File: config.mk
export PLATFORM = ihp-sg13g2
export DESIGN_NAME = hazard_controller
export DESIGN_NICKNAME = d
export VERILOG_FILES = /design/src/rtl/pipeline_pkg.sv /design/src/rtl/hazard_scoreboard.sv /design/src/rtl/hazard_controller.sv
export SDC_FILE = /design/constraint.sdc
export NUM_CORES = 1
export LEC_CHECK = 0
export BUFFER_PORTS_ARGS = -buffer_cell sg13g2_buf_2
export CORE_MARGIN = 22
export CORE_UTILIZATION = 55
export CTS_BUF_LIST = sg13g2_buf_4
export DETAILED_ROUTE_END_ITERATION = 10
export PLACE_DENSITY = 0.8
export REMOVE_ABC_BUFFERS = 1
export SYNTH_ARGS = -nofsm -noshare
export SYNTH_HDL_FRONTEND = slang
export SYNTH_SLANG_ARGS = --single-unit
File: constraint.sdc
create_clock -name clock -period 1.5 [get_ports clock]
set_clock_uncertainty 0.05 [all_clocks]
set_input_delay 0 -clock clock [delete_from_list [all_inputs] [get_ports clock]]
set_output_delay 0 -clock clock [all_outputs]
set_load 0.02 [all_outputs]
File: src/rtl/pipeline_pkg.sv
// rtl/pipeline_pkg.sv - shared decode-pipeline types and constants
package pipeline_pkg;

  typedef enum logic [1:0] {
    HZ_RUN   = 2'd0,
    HZ_STALL = 2'd1,
    HZ_FLUSH = 2'd2
  } hazard_state_t;

  localparam int REG_PC = 15;

endpackage

File: src/rtl/hazard_scoreboard.sv
// rtl/hazard_scoreboard.sv - pending-write scoreboard with rs1/rs2/rd lookup
module hazard_scoreboard
  import pipeline_pkg::*;
#(
  parameter int REGNUM       = 16,
  parameter int ADDRESSWIDTH = 4,
  parameter int PCREG        = REG_PC
) (
  input  logic                    clock,
  input  logic                    reset,
  input  logic                    setEnable,
  input  logic [ADDRESSWIDTH-1:0] setAddress,
  input  logic                    clearEnable,
  input  logic [ADDRESSWIDTH-1:0] clearAddress,
  input  logic [ADDRESSWIDTH-1:0] rs1,
  input  logic [ADDRESSWIDTH-1:0] rs2,
  input  logic [ADDRESSWIDTH-1:0] rd,
  output logic                    pendingRs1,
  output logic                    pendingRs2,
  output logic                    pendingRd
);

  localparam logic [ADDRESSWIDTH-1:0] PC_ADDR = ADDRESSWIDTH'(PCREG);

  logic [REGNUM-1:0] pending;

  // Set is applied after clear so a younger writer keeps the register busy.
  always_ff @(posedge clock) begin
    if (reset) begin
      pending <= '0;
    end else begin
      if (clearEnable && clearAddress != PC_ADDR)
        pending[clearAddress] <= 1'b0;
      if (setEnable && setAddress != PC_ADDR)
        pending[setAddress] <= 1'b1;
    end
  end

  // The PC is read from its own path, so it never reports busy.
  assign pendingRs1 = pending[rs1] & (rs1 != PC_ADDR);
  assign pendingRs2 = pending[rs2] & (rs2 != PC_ADDR);
  assign pendingRd  = pending[rd]  & (rd  != PC_ADDR);

endmodule

File: src/rtl/hazard_controller.sv
// rtl/hazard_controller.sv - decode interlock and branch flush sequencer
// Optional stall statistics counter enabled by HAZARD_STATS_EN.
module hazard_controller
  import pipeline_pkg::*;
#(
  parameter int REGNUM       = 16,
  parameter int ADDRESSWIDTH = 4,
  parameter int PCREG        = REG_PC,
  parameter int FLUSHCYCLES  = 2
) (
  input  logic                    clock,
  input  logic                    reset,
  input  logic                    decodeValid,
  input  logic [ADDRESSWIDTH-1:0] rs1,
  input  logic [ADDRESSWIDTH-1:0] rs2,
  input  logic [ADDRESSWIDTH-1:0] rd,
  input  logic                    usesRs1,
  input  logic                    usesRs2,
  input  logic                    writesRd,
  input  logic                    wbEnable,
  input  logic [ADDRESSWIDTH-1:0] wbAddress,
  input  logic                    branchTaken,
  output logic                    stallFetch,
  output logic                    stallDecode,
  output logic                    flushDecode,
  output logic                    flushExecute,
  output logic                    issue
`ifdef HAZARD_STATS_EN
  ,
  output logic [15:0]             stallCycles
`endif
);

  localparam logic [2:0] FLUSH_INIT = 3'(FLUSHCYCLES);

  hazard_state_t state, state_next;
  logic [2:0]    flush_cnt, flush_cnt_next;
  logic          pend_rs1, pend_rs2, pend_rd;
  logic          hazard;

  hazard_scoreboard #(
    .REGNUM       (REGNUM),
    .ADDRESSWIDTH (ADDRESSWIDTH),
    .PCREG        (PCREG)
  ) u_scoreboard (
    .clock        (clock),
    .reset        (reset),
    .setEnable    (issue & writesRd),
    .setAddress   (rd),
    .clearEnable  (wbEnable),
    .clearAddress (wbAddress),
    .rs1          (rs1),
    .rs2          (rs2),
    .rd           (rd),
    .pendingRs1   (pend_rs1),
    .pendingRs2   (pend_rs2),
    .pendingRd    (pend_rd)
  );

  assign hazard = decodeValid &
                  ((usesRs1 & pend_rs1) | (usesRs2 & pend_rs2) | (writesRd & pend_rd));

  always_comb begin
    stallFetch     = 1'b0;
    stallDecode    = 1'b0;
    flushDecode    = 1'b0;
    flushExecute   = 1'b0;
    issue          = 1'b0;
    state_next     = state;
    flush_cnt_next = flush_cnt;
    case (state)
      HZ_FLUSH: begin
        flushDecode  = 1'b1;
        flushExecute = 1'b1;
        if (flush_cnt <= 3'd1) begin
          state_next     = HZ_RUN;
          flush_cnt_next = 3'd0;
        end else begin
          flush_cnt_next = flush_cnt - 3'd1;
        end
      end
      // RUN and STALL share outputs; STALL releases and issues in the same cycle.
      default: begin
        stallFetch   = hazard;
        stallDecode  = hazard;
        flushExecute = hazard;
        issue        = decodeValid & ~hazard;
        state_next   = hazard ? HZ_STALL : HZ_RUN;
      end
    endcase
    if (branchTaken) begin
      state_next     = HZ_FLUSH;
      flush_cnt_next = FLUSH_INIT;
    end
  end

  always_ff @(posedge clock) begin
    if (reset) begin
      state     <= HZ_RUN;
      flush_cnt <= 3'd0;
    end else begin
      state     <= state_next;
      flush_cnt <= flush_cnt_next;
    end
  end

`ifdef HAZARD_STATS_EN
  always_ff @(posedge clock) begin
    if (reset)
      stallCycles <= 16'd0;
    else if (stallDecode && stallCycles != 16'hFFFF)
      stallCycles <= stallCycles + 16'd1;
  end
`endif

endmodule

==> impl_metrics.toml, run 1 <==
[yosys]
synth_comb_area_leader = "simple AND/OR/NAND/NOR gates"
synth-simple-area-share = 0.297
ys_seq_area_frac = 0.326
synth_xor_area_frac = 0
syn_inst = 197
ys_ff_latch = 20
synth_flop_cell = "dfrbpq_1"
synth.cell_area_mm2 = 0.00300
synth.area.mux_share = 0.132
ys_warn_count = 1
synth.distinct_cells = 30
synth_compound_area_frac = 0.132
syn_area_per_cell_um2 = 15.2

[sta]
setup_viol = 0
tightest_slew_ps = 340
drv_fanout = 0
tns_ps = 0
clock.fmax_ghz = 0.732
relSlewSlack = 0.865
fin_crit_sh = 0.911
hold_violations = 0
drv_slew = 0
grt_setup_unrepaired = "no"
min_period_ps = 1370

[layout]
final_cell_mix = "32 x o21ai_1, 29 x buf_2, 25 x nor2b_1"
mostFrequentLayoutCell = "o21ai_1"
syn2layout_area_growth_pct = 11.1
diodes = 0
drive_above_1_share = 0.149
fin_util = 0.632
fill_cells = 287
final_nets = 274

[floorplanning]
row_count = 19
fp.dieArea_mm2 = 0.0139
die_x_um = 118
coreArea_mm2 = 0.00527
io_pins = 29
start_util = 0.569
die-height_um = 118
tapCellCount = 0

[critical_path]
crit_path_top_delay_cell = "dfrbpq_1"
path_cells = "mux4_1, inv_1, mux4_1, nand3b_1, a21oi_1, buf_2"
r2r_cells = 6
crit_required_ps = 1450
critPathMaxFanout = 4
cp_num_buf_inv = 2
r2r_slack_ps = 180
r2r_end = "u_scoreboard.pending[13]$_SDFF_PP0_"
cp.depth = 6
cp_top_family = "multiplexers"
end_kind = "output pin"
crit_type = "reg2out"
crit_top_cell = "mux4_1"
cp.arrival_ps = 1320
r2r_start = "u_scoreboard.pending[9]$_SDFF_PP0_"
slowest_delay_ps = 240
start_kind = "register"

[flow_run]
cap_violations = 0

[run_status]
status = "finished clean"

[global_routing]
overflow = 0
grt_use_total = 0.0614
grt_pass1_wl_um = 9490
grt_max_degree = 9
antenna_found_initial = 0
first_global_vias = 1567

[min_path]
hold_path_end = "state[0]$_SDFFE_PP0P_"
hold_class = "in2reg"
min_from = "decodeValid"
hold_depth = 4

[power_and_ir_drop]
powerDensity_mw_per_mm2 = 341
p_leak_uw = 0.134
peakVddDrop_mv = 5.37

[route]
viasPerCell = 6.26
dr.pass1.iters = 4
final_antenna_net_count = 0
drt_iter0_drc = 125
num_vias = 1552
wl_per_cell_um = 24.5
drc = 0
routed_wl_um = 6070

[clock_network]
numCtsBuffers = 5
cts.sinks = 20
clkTransAtPathRegs_ps = 40
h-tree-depth = 2
insertion_delay_ps = 180
cts_root_buf = "buf_4"
clock_path_buffers = 2
cts_tree = "built"

[place]
dpl.hpwl_um = 4880
gp_congestion = 0.525
port_buffers = 28
-- cell usage after synthesis, types with 3 or more instances --
master,n,area share
o21ai_1,32,0.097
nor2b_1,25,0.076
nand4_1,22,0.080
dfrbpq_1,20,0.33
inv_1,14,0.025
nand2_1,9,0.022
nor2_1,9,0.022
mux4_1,8,0.10
nand2b_1,8,0.024
a21oi_1,6,0.018
buf_4,6,0.029
nand3_1,6,0.018
mux2_1,5,0.030
buf_1,3,0.0073
-- power by group --
part           total [µW]  switching (µW)  internal [µW]
registers             733            3.87            729
clock network         237             114            122
logic                 166            85.9           80.5
-- per-stage QoR --
step / total power [µW] / cell area [µm²] / setup slack [ps] / hold WS (ps) / std cells
finish: 1140 / 3330 / 134 / 49.4 / 248
global route: 1180 / 3330 / 46.3 / 54.5 / 248
CTS: 1140 / 3330 / 91.9 / 36.2 / 247
detailed placement: 900 / 3210 / 216 / 120 / 239
global placement: 899 / 3210 / 218 / 119 / 239
floorplan: 831 / 2880 / 91.6 / 2.72 / 202
-- registers in the layout, indices dropped and copies added, names as in the netlist --
| register | count |
|---|---|
| u_scoreboard.pending | 15 |
| flush_cnt | 3 |
| state | 2 |
-- cell families (layout without fill, tap and decap cells) --
kind of cell,Yosys count,count (layout)
buffers and inverters,28,60
AO/OA/AOI/OAI,42,42
AND/OR/NAND/NOR,93,93
flip-flops,20,20
other,1,20
multiplexers,13,13
-- worst register-to-register path: stages, from the launching register on --
cell and delay (ps):
dfrbpq_1 240, mux4_1 210, inv_1 40, mux4_1 190, nand3_1 150, buf_1 190, o21ai_1 120
-- layout make-up --
class                      instances  area (µm²)  area share
inverter                          14        76.2      0.0229
clock buffer                       5        72.6      0.0218
multi-input combinational        148        1680       0.505
timing repair buffer              41         377       0.113
sequential                        20         980       0.294
tie                               20         145      0.0435
-- how the worst max path moves through the flow --
stage                                            start                            endpoint
CTS                 u_scoreboard.pending[5]$_SDFF_PP0_                         stallDecode
floorplan           u_scoreboard.pending[1]$_SDFF_PP0_                         stallDecode
global placement                                 rd[1]  u_scoreboard.pending[1]$_SDFF_PP0_
finish              u_scoreboard.pending[2]$_SDFF_PP0_                         stallDecode
global route        u_scoreboard.pending[9]$_SDFF_PP0_                         stallDecode
detailed placement  u_scoreboard.pending[2]$_SDFF_PP0_  u_scoreboard.pending[1]$_SDFF_PP0_
-- what timing repair did --
item | 4_1_cts | 5_1_grt
hold endpoints to repair | 3 | 0
gates resized for setup | 0 | 0
endpoints found under the setup margin | 0 | 2
hold buffers | 3 | 0
setup buffers | 0 | 1
-- routing by layer --
layer	vias to the layer above	wire [µm]	global-route usage
Metal1	813	-	-
Metal2	700	3160	0.157
Metal3	39	2710	0.0958
Metal4	0	198	0.00138
Metal5	-	0	0
Power figures use the tool's default switching activity.
==> run 2: changes to the inputs <==
--- a/config.mk
+++ b/config.mk
@@ -7,10 +7,10 @@
 export LEC_CHECK = 0
 export BUFFER_PORTS_ARGS = -buffer_cell sg13g2_buf_2
 export CORE_MARGIN = 22
-export CORE_UTILIZATION = 55
+export CORE_UTILIZATION = 25
 export CTS_BUF_LIST = sg13g2_buf_4
 export DETAILED_ROUTE_END_ITERATION = 10
-export PLACE_DENSITY = 0.8
+export PLACE_DENSITY = 0.43
 export REMOVE_ABC_BUFFERS = 1
 export SYNTH_ARGS = -nofsm -noshare
 export SYNTH_HDL_FRONTEND = slang
==> impl_metrics.toml, run 2 (synthesis results as in run 1) <==
[run_status]
status = "finished clean"

[layout]
syn2layout_area_growth_pct = 10.4
largest_reg_flops = 15
final_cell_mix = "32 x o21ai_1, 28 x buf_2, 25 x nor2b_1"
drive_above_1_share = 0.145
largest_register = "u_scoreboard.pending"
design_area_mm2 = 0.00331
diodes = 0
final_nets = 274
mostFrequentLayoutCell = "o21ai_1"
fin_cells = 248
top_regs = "u_scoreboard.pending (15), flush_cnt (3), state (2)"

[route]
wl_metal4_um = 150
num_vias = 1523
dr.pass1.iters = 4
routed_wl_um = 7050
drt_iter0_drc = 69
final_antenna_net_count = 0
wl_metal3_um = 3030
metal2Wirelength_um = 3870
drc = 0
wl_per_cell_um = 28.4
viasPerCell = 6.14

[critical_path]
path_cells = "mux4_1, inv_1, mux4_1, nand3b_1, a21oi_1, buf_2"
cp_top_family = "multiplexers"
crit_required_ps = 1450
cp.arrival_ps = 1340
r2r_start = "u_scoreboard.pending[1]$_SDFF_PP0_"
r2r_cells = 8
r2r_slack_ps = 130
end_kind = "output pin"
crit_path_top_delay_cell = "dfrbpq_1"
crit_top_cell = "mux4_1"
cp_num_buf_inv = 2
crit_type = "reg2out"
critPathMaxFanout = 4
r2r_end = "u_scoreboard.pending[4]$_SDFF_PP0_"
start_kind = "register"
slowest_delay_ps = 260

[min_path]
min_from = "writesRd"
hold_class = "in2reg"
hold_path_end = "state[0]$_SDFFE_PP0P_"
hold_depth = 3

[clock_network]
cts.sinks = 20
clkTransAtPathRegs_ps = 50
insertion_delay_ps = 190
clock_path_buffers = 2
numCtsBuffers = 5
cts_tree = "built"
cts_resized = 0
cts_root_buf = "buf_4"
h-tree-depth = 2

[global_routing]
first_global_vias = 1566
grt_pass1_wl_um = 10600
grt_max_degree = 9
antenna_found_initial = 0
overflow = 0
grt_use_total = 0.0411

[power_and_ir_drop]
swShare = 0.190
internal-power_uw = 929
p_clk_frac = 0.217
p_leak_uw = 0.521
switchingPower_uw = 218
peakVddDrop_mv = 2.20
seqPwrFrac = 0.638
pwr-share-comb = 0.145
powerDensity_mw_per_mm2 = 346

[sta]
fin_crit_sh = 0.924
min_period_ps = 1390
tightest_slew_ps = 358
drv_fanout = 0
relSlewSlack = 0.857
fin_ws_ps = 114
clock.fmax_ghz = 0.721
drv_slew = 0
setup_viol = 0
hold_violations = 0
tns_ps = 0
grt_setup_unrepaired = "no"

[place]
gp_congestion = 0.490
dpl.hpwl_um = 5750
port_buffers = 28
pre_cts_ws_ps = 164
dpl_cell_area_mm2 = 0.00322
place_inst = 241

[floorplanning]
start_util = 0.259
row_count = 28
io_pins = 29
die_x_um = 154
die-height_um = 154
fp.dieArea_mm2 = 0.0236
tapCellCount = 0
coreArea_mm2 = 0.0116

[flow_run]
cap_violations = 0
-- run 2: changes by cell type in the layout (fill, tap and decap cells not counted) --
cell,change
buf_2,-1
dlygate4sd3_1,-2
buf_1,+3
-- run 2: final cells by class --
| cell class | count | area, µm² |
|---|---|---|
| multi-input cells | 148 | 1680 |
| tie cells | 20 | 145 |
| inverters | 14 | 76.2 |
| clock buffers | 5 | 72.6 |
| repair buffers | 41 | 357 |
| fillers | 816 | 8270 |
| flip-flops and latches | 20 | 980 |
-- run 2: stage by stage --
step | utilization | power [µW] | hold WS [ps]
after floorplan | - | 831 | 2.72
after global routing | 0.286 | 1190 | 5.96
after detailed placement | 0.278 | 906 | 176
final | 0.286 | 1150 | 8.69
after CTS | 0.286 | 1150 | 3.41
after global placement | 0.278 | 907 | 179
-- run 2: worst min-delay path, delay by kind of cell --
family / cells / cell delay, ps
AO/OA/AOI/OAI: 1 / 70
buffers and inverters: 1 / 70
AND/OR/NAND/NOR: 1 / 80
-- run 2: repair_timing --
item / CTS / global route
endpoints found under the setup margin: 0 / 3
endpoints found under the hold margin: 5 / 0
hold buffers: 1 / 0
setup buffers: 0 / 2
-- run 2: power groups by stage --
stage,sequential [µW],combinational (µW),clock (µW)
4_1_cts,732,167,256
2_1_floorplan,740,91.6,0
3_5_place_dp,741,165,0
5_1_grt,732,182,281
6_report,732,166,249
3_3_place_gp,742,166,0
-- run 2: worst max path at each step --
stage / to / cells past startpoint / start
finish: stallDecode / 6 / u_scoreboard.pending[7]$_SDFF_PP0_
CTS: issue / 7 / u_scoreboard.pending[1]$_SDFF_PP0_
detailed placement: u_scoreboard.pending[12]$_SDFF_PP0_ / 7 / u_scoreboard.pending[1]$_SDFF_PP0_
global placement: u_scoreboard.pending[12]$_SDFF_PP0_ / 7 / u_scoreboard.pending[1]$_SDFF_PP0_
floorplan: stallDecode / 5 / u_scoreboard.pending[1]$_SDFF_PP0_
global route: stallFetch / 6 / u_scoreboard.pending[7]$_SDFF_PP0_
-- run 2: per-layer routing --
layer	share of wire	track usage	up-vias
Metal3	0.43	0.0623	25
Metal1	-	-	813
Metal2	0.55	0.108	685
Metal5	0	0	-
Metal4	0.021	0	0
